$ cat config.mk
export PLATFORM = ihp-sg13g2
export DESIGN_NAME = ncor_cnt_ingress
export DESIGN_NICKNAME = d
export VERILOG_FILES = /design/src/rtl/ncor_pkg.sv /design/src/rtl/ncor_coalesce_fifo.sv /design/src/rtl/ncor_cnt_ingress.sv
export SDC_FILE = /design/constraint.sdc
export NUM_CORES = 1
export LEC_CHECK = 0
export BUFFER_PORTS_ARGS = -buffer_cell sg13g2_buf_2
export CORE_ASPECT_RATIO = 1.75
export CORE_MARGIN = 24
export CORE_UTILIZATION = 61
export DETAILED_ROUTE_END_ITERATION = 6
export GPL_TIMING_DRIVEN = 1
export PLACE_DENSITY_LB_ADDON = 0.15
export SLEW_MARGIN = 0
export SYNTH_ARGS = -nofsm -noshare
export SYNTH_HDL_FRONTEND = slang
export SYNTH_SLANG_ARGS = --single-unit
$ cat constraint.sdc
create_clock -name clk -period 3.6 [get_ports clk]
set_input_delay 0.36 -clock clk [delete_from_list [all_inputs] [get_ports clk]]
set_output_delay 0.36 -clock clk [all_outputs]
set_load 0.1 [all_outputs]
$ cat src/rtl/ncor_pkg.sv
// Shared types, default constants and the saturating adder for the ncor counter ingress.
package ncor_pkg;

  localparam int unsigned DefWidth    = 32;
  localparam int unsigned DefNumctpt  = 2;
  localparam int unsigned DefNumaddr  = 8192;
  localparam int unsigned DefBitaddr  = 13;
  localparam int unsigned DefFifodpth = 4;
  localparam int unsigned DefBitfifo  = 2;
  localparam int unsigned DefMaxout   = 4;

  // Request entry at the default geometry
  typedef struct packed {
    logic [DefBitaddr-1:0] adr;
    logic [DefWidth-1:0]   imm;
  } req_entry_t;

  // Unsigned add of two width-bit values (width <= 64), clamped to 2^width-1
  function automatic logic [63:0] sat_add(input logic [63:0] a, input logic [63:0] b,
                                          input int unsigned width);
    logic [64:0] sum;
    logic [64:0] max;
    sum = {1'b0, a} + {1'b0, b};
    max = (65'd1 << width) - 65'd1;
    return (sum > max) ? max[63:0] : sum[63:0];
  endfunction

endpackage

$ cat src/rtl/ncor_coalesce_fifo.sv
// One counter port: request FIFO with tail coalescing, issue throttling and credit tracking.
module ncor_coalesce_fifo
  import ncor_pkg::*;
#(
  parameter int unsigned WIDTH    = DefWidth,
  parameter int unsigned BITADDR  = DefBitaddr,
  parameter int unsigned FIFODPTH = DefFifodpth,
  parameter int unsigned BITFIFO  = DefBitfifo,
  parameter int unsigned MAXOUT   = DefMaxout
) (
  input  logic               clk,
  input  logic               rst,
  input  logic               ready,
  input  logic               req_vld,
  input  logic [BITADDR-1:0] req_adr,
  input  logic [WIDTH-1:0]   req_imm,
  output logic               req_rdy,
  output logic               issue,
  output logic [BITADDR-1:0] head_adr,
  output logic [WIDTH-1:0]   head_imm,
  input  logic               ct_vld,
  input  logic               ct_serr,
  input  logic               ct_derr,
  output logic               sat_flag,
  output logic               err_flag,
  output logic               serr_flag,
  output logic               port_idle
);

  typedef struct packed {
    logic [BITADDR-1:0] adr;
    logic [WIDTH-1:0]   imm;
  } entry_t;

  entry_t             mem_q [FIFODPTH];
  logic [BITFIFO-1:0] wr_ptr_q, rd_ptr_q, tail_ptr;
  logic [BITFIFO:0]   cnt_q, cnt_d;
  logic [3:0]         out_q, out_d;
  logic               nonempty, accept, coal, push, pop, dec;
  logic [WIDTH:0]     raw_sum;
  logic [63:0]        sum_wide;
  logic [WIDTH-1:0]   sum_val;
  logic               sum_sat;

  assign nonempty = (cnt_q != '0);
  assign req_rdy  = (cnt_q != (BITFIFO+1)'(FIFODPTH));
  assign accept   = req_vld & req_rdy;
  assign pop      = nonempty & ready & (out_q < 4'(MAXOUT));
  assign tail_ptr = wr_ptr_q - 1'b1;

  // The tail may only absorb a request if it is not leaving the FIFO this cycle
  assign coal = accept & nonempty & (mem_q[tail_ptr].adr == req_adr) &
                ~(pop & (cnt_q == (BITFIFO+1)'(1)));
  assign push = accept & ~coal;

  assign raw_sum  = {1'b0, mem_q[tail_ptr].imm} + {1'b0, req_imm};
  assign sum_sat  = raw_sum[WIDTH];
  assign sum_wide = sat_add(64'(mem_q[tail_ptr].imm), 64'(req_imm), WIDTH);
  assign sum_val  = sum_wide[WIDTH-1:0];

  assign dec       = ct_vld & (out_q != '0);
  assign issue     = pop;
  assign head_adr  = mem_q[rd_ptr_q].adr;
  assign head_imm  = mem_q[rd_ptr_q].imm;
  assign port_idle = ~nonempty & (out_q == '0);

  always_comb begin
    cnt_d = cnt_q;
    unique case ({push, pop})
      2'b10:   cnt_d = cnt_q + 1'b1;
      2'b01:   cnt_d = cnt_q - 1'b1;
      default: cnt_d = cnt_q;
    endcase
  end

  always_comb begin
    out_d = out_q;
    unique case ({pop, dec})
      2'b10:   out_d = out_q + 1'b1;
      2'b01:   out_d = out_q - 1'b1;
      default: out_d = out_q;
    endcase
  end

  always_ff @(posedge clk or negedge rst) begin
    if (!rst) begin
      wr_ptr_q  <= '0;
      rd_ptr_q  <= '0;
      cnt_q     <= '0;
      out_q     <= '0;
      sat_flag  <= 1'b0;
      err_flag  <= 1'b0;
      serr_flag <= 1'b0;
    end else begin
      cnt_q <= cnt_d;
      out_q <= out_d;
      if (push) wr_ptr_q <= wr_ptr_q + 1'b1;
      if (pop)  rd_ptr_q <= rd_ptr_q + 1'b1;
      if (coal && sum_sat) sat_flag <= 1'b1;
      // A completion with nothing outstanding is a protocol error
      if (ct_vld && (ct_derr || (out_q == '0))) err_flag <= 1'b1;
      if (ct_vld && ct_serr) serr_flag <= 1'b1;
    end
  end

  always_ff @(posedge clk) begin
    if (push) begin
      mem_q[wr_ptr_q] <= '{adr: req_adr, imm: req_imm};
    end else if (coal) begin
      mem_q[tail_ptr].imm <= sum_val;
    end
  end

endmodule

$ cat src/rtl/ncor_cnt_ingress.sv
// Ingress feeder for the ncor1a counter core: per-port coalescing FIFOs with registered issue.
module ncor_cnt_ingress
  import ncor_pkg::*;
#(
  parameter int unsigned WIDTH    = DefWidth,
  parameter int unsigned NUMCTPT  = DefNumctpt,
  parameter int unsigned NUMADDR  = DefNumaddr,
  parameter int unsigned BITADDR  = DefBitaddr,
  parameter int unsigned FIFODPTH = DefFifodpth,
  parameter int unsigned BITFIFO  = DefBitfifo,
  parameter int unsigned MAXOUT   = DefMaxout
) (
  input  logic                       clk,
  input  logic                       rst,
  input  logic                       ready,
  input  logic [NUMCTPT-1:0]         req_vld,
  input  logic [NUMCTPT*BITADDR-1:0] req_adr,
  input  logic [NUMCTPT*WIDTH-1:0]   req_imm,
  output logic [NUMCTPT-1:0]         req_rdy,
  output logic [NUMCTPT-1:0]         cnt,
  output logic [NUMCTPT*BITADDR-1:0] ct_adr,
  output logic [NUMCTPT*WIDTH-1:0]   imm,
  input  logic [NUMCTPT-1:0]         ct_vld,
  input  logic [NUMCTPT-1:0]         ct_serr,
  input  logic [NUMCTPT-1:0]         ct_derr,
  output logic [NUMCTPT-1:0]         sat_flag,
  output logic [NUMCTPT-1:0]         err_flag,
  output logic [NUMCTPT-1:0]         serr_flag,
  output logic                       idle
);

  logic [NUMCTPT-1:0]         issue, port_idle;
  logic [NUMCTPT*BITADDR-1:0] head_adr;
  logic [NUMCTPT*WIDTH-1:0]   head_imm;

  for (genvar p = 0; p < NUMCTPT; p++) begin : g_port
    ncor_coalesce_fifo #(
      .WIDTH    (WIDTH),
      .BITADDR  (BITADDR),
      .FIFODPTH (FIFODPTH),
      .BITFIFO  (BITFIFO),
      .MAXOUT   (MAXOUT)
    ) u_fifo (
      .clk       (clk),
      .rst       (rst),
      .ready     (ready),
      .req_vld   (req_vld[p]),
      .req_adr   (req_adr[p*BITADDR +: BITADDR]),
      .req_imm   (req_imm[p*WIDTH +: WIDTH]),
      .req_rdy   (req_rdy[p]),
      .issue     (issue[p]),
      .head_adr  (head_adr[p*BITADDR +: BITADDR]),
      .head_imm  (head_imm[p*WIDTH +: WIDTH]),
      .ct_vld    (ct_vld[p]),
      .ct_serr   (ct_serr[p]),
      .ct_derr   (ct_derr[p]),
      .sat_flag  (sat_flag[p]),
      .err_flag  (err_flag[p]),
      .serr_flag (serr_flag[p]),
      .port_idle (port_idle[p])
    );
  end

  // Core-facing outputs: strobe each cycle, address/immediate hold between issues
  always_ff @(posedge clk or negedge rst) begin
    if (!rst) begin
      cnt    <= '0;
      ct_adr <= '0;
      imm    <= '0;
    end else begin
      cnt <= issue;
      for (int p = 0; p < int'(NUMCTPT); p++) begin
        if (issue[p]) begin
          ct_adr[p*BITADDR +: BITADDR] <= head_adr[p*BITADDR +: BITADDR];
          imm[p*WIDTH +: WIDTH]        <= head_imm[p*WIDTH +: WIDTH];
        end
      end
    end
  end

  assign idle = &port_idle;

endmodule

==> impl_metrics.toml, run 1 <==
[timing]
totalNegativeSetupSlack_ns = 0
setup_ws_ns = 0.2122
timing.final.crit_period_ns = 3.388
rsz0062_at_grt = "false"
maxSlewViolCount = 0
worst_pin_slew_ns = 0.6621
pins_over_their_fanout_limit = 1
timing.final.setup_violations = 0
fmaxAchievable_mhz = 295.2
fin_crit_sh_pct = 94.10
hold_violations = 0
normalized_max_slew_margin_pct = 73.60
skew_ns = 0.008661

[status]
failed_checks = "max-fanout violations"
run_status = "finished with violations"

[final_layout]
multi_input_combinational_cell_area_sq_mm = 0.02389
seqCellArea_sq_mm = 0.02352
most-common-layout-cells = "dfrbpq_1, tiehi, mux2_1, buf_2, o21ai_1"
most_frequent_standard_cell_in_the_layout_excluding_fill_and_tap_cells = "dfrbpq_1"
fillers = 3483
drive_above_1_share_pct = 11.40
fin_cells = 3079
utilization_pct = 70.26
layout.nets = 3178
area_growth_pct = 13.66
n_antenna_cell = 0

[placed_design]
gp_congestion = 0.5295
dpl.cell_count = 2995
io_buffers = 201
dpl.hpwl_um = 78030
dpl_worst_slack_ns = 0.04907

[synthesis]
ys_ff_latch = 480
synthesis.area_per_instance_sq_um = 20.03
ys_seq_area_share_pct = 46.08
post_synth_instance_area_sq_mm = 0.05103
yosysUniqueCellTypes = 36
synth_warnings = 1
post_synth_inst_count = 2548

[cts]
cts_made_buffers = 77
clk_pin_slew_ns = 0.02
ctsHoldBuffers = 0
cts_htree_levels = 4
tritoncts_clock_tree = "done"
ctsRootBufferMaster = "buf_16"
cts.path.max_buffers = 3
cts_sinks = 480
worstSkewPairLatency_ns = 0.32

[critical_path]
critical_path_required_ns = 3.80
cp-end-kind = "flop"
timing.critical_path.from = "g_port[0].u_fifo.wr_ptr_q[0]"
crit_path_start_kind = "flop"
worst_r2r_startpoint = "g_port[0].u_fifo.wr_ptr_q[0]"
arrival_ns = 3.59
cp_max_fo = 8
crit_type = "reg -> reg"

[power]
ir_worst_vdd_mv = 7.856
fin_total_pwr_mw = 30.33
cellPowerDensity_mw_per_mm2 = 522.9
p_leak_nw = 1981

[global_route]
grt_first_pass_wirelength_um = 152600
gr-usage-all-layers_pct = 11.26
grt_remaining_overflow = 0
largest_net_degree_at_the_start_of_global_routing = 17
grt_antenna_before_repair = 0
grt_pass1_vias = 20470

[route]
wl_metal2_um = 56180
drcViolationCount = 0
ant_nets = 0
metal3_length_um = 39160
routed_wl_um = 100500
top_signal_layer_used = "Metal5"
via_per_inst = 6.695
vias = 20620
drt_iter0_markers = 1222
routed_wire_length_per_instance_um = 32.64
metal4_length_um = 5168
drtPass1Iterations = 5

[die]
floorplan.die.width_um = 266.6
boundaryPins = 202
num_tap_cells = 0
std_cell_rows = 100
fp.coreArea_sq_mm = 0.08256
initial_utilization_pct = 61.81
chipHeight_um = 430.6
die_area_sq_mm = 0.1148

[worst_hold_path]
startpoint_of_the_tightest_hold_check_path = "ct_serr[0]"
hp-class = "in -> reg"

[flow_run]
cap_viol_max_count = 0
-- metal layers --
metal / vias up / track usage [%]
Metal5: - / 0
Metal4: 2 / 0.2915
Metal3: 695 / 15.60
Metal2: 9653 / 30.86
Metal1: 10270 / -
-- report_power, final --
group	switching (mW)	internal, mW
logic	7.13	6.23
registers	1.28	10.8
clock network	1.64	3.27
total	10.1	20.3
-- area by class of cell --
type / count / area share (%)
clock buffer: 81 / 6.335
inverter: 77 / 0.7226
multi-input combinational: 1629 / 41.20
sequential: 480 / 40.55
tie: 360 / 4.505
timing repair buffer: 452 / 6.691
-- sequential cells by signal, summed over array words and instances (netlist names) --
signal,count
cnt,2
g_port.u_fifo.rd_ptr_q,4
g_port.u_fifo.mem_q,360
g_port.u_fifo.err_flag,2
ct_adr,26
g_port.u_fifo.sat_flag,2
g_port.u_fifo.wr_ptr_q,4
g_port.u_fifo.out_q,8
g_port.u_fifo.cnt_q,6
imm,64
g_port.u_fifo.serr_flag,2
-- metrics by stage --
stage | instance area [sq um] | hold slack, ns
4_1_cts | 57930 | 0.1774
3_5_place_dp | 54250 | 0.2745
6_report | 58000 | 0.2384
5_1_grt | 58000 | 0.1742
3_3_place_gp | 54250 | 0.2729
2_1_floorplan | 53640 | 0.2575
-- cell usage after synthesis --
cell type	count	area share, %
nor4_2	2	0.085
mux4_1	180	13
buf_2	79	1.4
a221oi_1	19	0.54
a22oi_1	54	1.1
or3_1	7	0.17
nor2b_1	23	0.41
and4_1	6	0.17
nor2_2	1	0.021
and2_1	87	1.5
nor3_1	40	0.71
tiehi	1	0.014
buf_8	10	0.46
buf_16	4	0.36
xor2_1	28	0.80
xnor2_1	80	2.3
a21oi_2	7	0.20
a21oi_1	46	0.82
inv_1	77	0.82
nand3b_1	12	0.30
buf_1	252	3.6
nor4_1	19	0.41
nand2_1	179	2.5
mux2_1	350	12
nor2_1	89	1.3
o21ai_1	223	4.0
or2_1	31	0.55
nand4_1	31	0.66
buf_4	16	0.46
a21o_2	1	0.028
nand2b_1	30	0.53
and3_1	7	0.17
or4_1	2	0.057
a21o_1	31	0.77
dfrbpq_1	480	46
nand3_1	44	0.78
-- worst max-delay path, stage by stage (launching register included) --
cell and delay, ns:
dfrbpq_2 0.27, buf_1 0.35, buf_1 0.26, buf_1 0.30, mux4_1 0.20, xnor2_1 0.10, nor2b_1 0.13, nand4_1 0.14
nor4_1 0.18, buf_1 0.21, buf_1 0.18, buf_1 0.24, buf_1 0.26, o21ai_1 0.09, a22oi_1 0.20, mux2_1 0.15
-- logic make-up (layout without fill, tap and decap cells) --
group | Yosys count | after routing | synth area share, %
compound gates | 381 | 381 | 7.470
xor+xnor | 108 | 108 | 3.072
buf+inv | 438 | 610 | 7.083
flops | 480 | 480 | 46.08
mux | 530 | 530 | 25.89
other cells | 1 | 360 | 0.01422
simple gates | 610 | 610 | 10.39
-- worst paths after layout --
| kind | end | slack (ns) | depth (start not counted) |
|---|---|---|---|
| hold / removal | g_port[0].u_fifo.serr_flag | 0.24 | 2 |
| setup / recovery | g_port[0].u_fifo.mem_q[2][11] | 0.21 | 15 |
| max in group asynchronous | g_port[1].u_fifo.out_q[0] | 2.09 | 5 |
| min in group asynchronous | imm[49] | 0.34 | 1 |
| hold reg to reg | g_port[0].u_fifo.serr_flag | 0.28 | 1 |
| setup reg to reg | g_port[0].u_fifo.mem_q[2][11] | 0.21 | 15 |
-- timing repair --
item,CTS,global route
hold endpoints to repair,0,0
gates resized for setup,0,11
setup endpoints to repair,0,248
setup buffers,0,3
Power figures use the tool's default switching activity.
==> run 2: changes to the inputs <==
Settings changed: RECOVER_POWER set to 50.
==> run 2 against run 1 <==
Against the previous run:
- the run still ends with max-fanout violations unresolved
- first-iteration DRC count rose by 3.1%
- fmax is 0.26% higher
- final cell count is the same
- sequential cell count did not move
- setup slack gained 0.0086 ns
- critical endpoint unchanged
- largest cell class unchanged
- largest power group unchanged
==> impl_metrics.toml, run 2 (synthesis results as in run 1) <==
[die]
fp.coreArea_sq_mm = 0.08256
num_tap_cells = 0
chipHeight_um = 430.6
boundaryPins = 202
floorplan.die.width_um = 266.6
initial_utilization_pct = 61.81
std_cell_rows = 100
die_area_sq_mm = 0.1148

[placed_design]
gp_congestion = 0.5295
detailed_place.area_sq_mm = 0.05425
dpl.hpwl_um = 78030
io_buffers = 201

[timing]
rsz0062_at_grt = "false"
normalized_max_slew_margin_pct = 72.14
pins_over_their_fanout_limit = 1
timing.final.crit_period_ns = 3.379
worst_pin_slew_ns = 0.6985
totalNegativeSetupSlack_ns = 0
hold_violations = 0
skew_ns = 0.01127
maxSlewViolCount = 0
final_hold_slack_ns = 0.2390
fmaxAchievable_mhz = 295.9
fin_crit_sh_pct = 93.86
timing.final.setup_violations = 0

[critical_path]
critical_path.n_buffers_inverters = 7
path_common_cell = "buf_1"
critical_path_required_ns = 3.80
crit_path_start_kind = "flop"
cp_max_fo = 8
arrival_ns = 3.58
critPathMaxStageDelay_ns = 0.34
rrSetupSlack_ns = 0.22
crit_type = "reg -> reg"
chain_of_cells_forming_the_critical_path = "buf_1 > buf_1 > buf_1 > mux4_1 > xnor2_1 > nor2b_1 > nand4_1 > nor4_1 > buf_1 > buf_1 > buf_1 > buf_1 > o21ai_1 > a22oi_1 > mux2_1"
timing.critical_path.slowest_stage_cell = "buf_1"
critical_path.top_delay_family = "buffers and inverters"
cp-end-kind = "flop"

[global_route]
grt_antenna_before_repair = 0
grt_remaining_overflow = 0
grt_first_pass_wirelength_um = 152600
grt_pass1_vias = 20470
largest_net_degree_at_the_start_of_global_routing = 17
gr-usage-all-layers_pct = 11.26

[route]
ant_nets = 0
via_per_inst = 6.690
drt_iter0_markers = 1260
routed_wl_um = 100500
drtPass1Iterations = 5
routed_wire_length_per_instance_um = 32.63
vias = 20600
drcViolationCount = 0

[flow_run]
cap_viol_max_count = 0

[final_layout]
most-common-layout-cells = "dfrbpq_1, tiehi, mux2_1, buf_1, o21ai_1"
drive_above_1_share_pct = 8.022
most_frequent_standard_cell_in_the_layout_excluding_fill_and_tap_cells = "dfrbpq_1"
number_of_flip_flops_in_the_largest_register = 360
layout.nets = 3178
largestRegisters = "g_port.u_fifo.mem_q: 360 flops, imm: 64 flops, ct_adr: 26 flops"
area_growth_pct = 13.29
utilization_pct = 70.03
registers.top_by_ff_count = "g_port.u_fifo.mem_q"
n_antenna_cell = 0
final_design_area_excluding_fillers_sq_mm = 0.05781

[cts]
ctsHoldBuffers = 0
cts_made_buffers = 77
cts_sinks = 480
cts_htree_levels = 4
tritoncts_clock_tree = "done"
worstSkewPairLatency_ns = 0.32
cts.path.max_buffers = 3
ctsRootBufferMaster = "buf_16"
clk_pin_slew_ns = 0.02

[power]
fin_total_pwr_mw = 30.23
cellPowerDensity_mw_per_mm2 = 522.9
p_leak_nw = 1979
ir_worst_vdd_mv = 7.824

[worst_hold_path]
hp-class = "in -> reg"

[status]
run_status = "finished with violations"
failed_checks = "max-fanout violations"
## run 2: changes by cell type in the layout (fill, tap and decap cells not counted)
cell | previous run | this run
buf_1 | 196 | 300
buf_2 | 236 | 132
## run 2: worst paths after layout
kind,from,cells past startpoint,endpoint
hold / removal,ct_serr[0],2,g_port[0].u_fifo.serr_flag
max in group asynchronous,rst,5,ct_adr[16]
min in group asynchronous,rst,1,imm[49]
setup reg to reg,g_port[0].u_fifo.wr_ptr_q[0],15,g_port[0].u_fifo.mem_q[2][11]
hold reg to reg,g_port[0].u_fifo.serr_flag,1,g_port[0].u_fifo.serr_flag
setup / recovery,g_port[0].u_fifo.wr_ptr_q[0],15,g_port[0].u_fifo.mem_q[2][11]
## run 2: layout make-up
cell class	instances	area [sq um]
fill	3536	24740
multi-input combinational	1629	23890
sequential	480	23520
timing repair buffer	452	3692
clock buffer	81	3674
tie	360	2613
inverter	77	419.1
## run 2: worst reg2reg max path, delay by kind of cell, from the launching register on
kind                   cells  stage delay, ns
flip-flops                 1            0.27
AO/OA/AOI/OAI              2            0.29
XOR/XNOR                   1            0.10
AND/OR/NAND/NOR            3            0.45
multiplexers               2            0.35
buffers and inverters      7            1.79
## run 2: through the flow
stage               cells  setup slack [ns]
floorplan            2907            0.6922
global placement     2995            0.1384
detailed placement   2995           0.04907
CTS                  3076           0.03395
global route         3079          0.001457
finish               3079            0.2209
## run 2: power by group
group	total, mW	internal [mW]	switching, mW
clock	4.90	3.27	1.64
combinational	13.3	6.12	7.15
sequential	12.1	10.8	1.28
## run 2: per-layer routing
metal   track usage [%]  wire, um  up-vias
Metal5                0         0        -
Metal4           0.2915      4504        0
Metal3            15.60     39190      656
Metal2            30.86     56780     9674
Metal1                -         -    10270
## run 2: what timing repair did
item	in CTS	in global routing
setup buffers	0	3
setup endpoints to repair	0	248
resized for setup	0	11
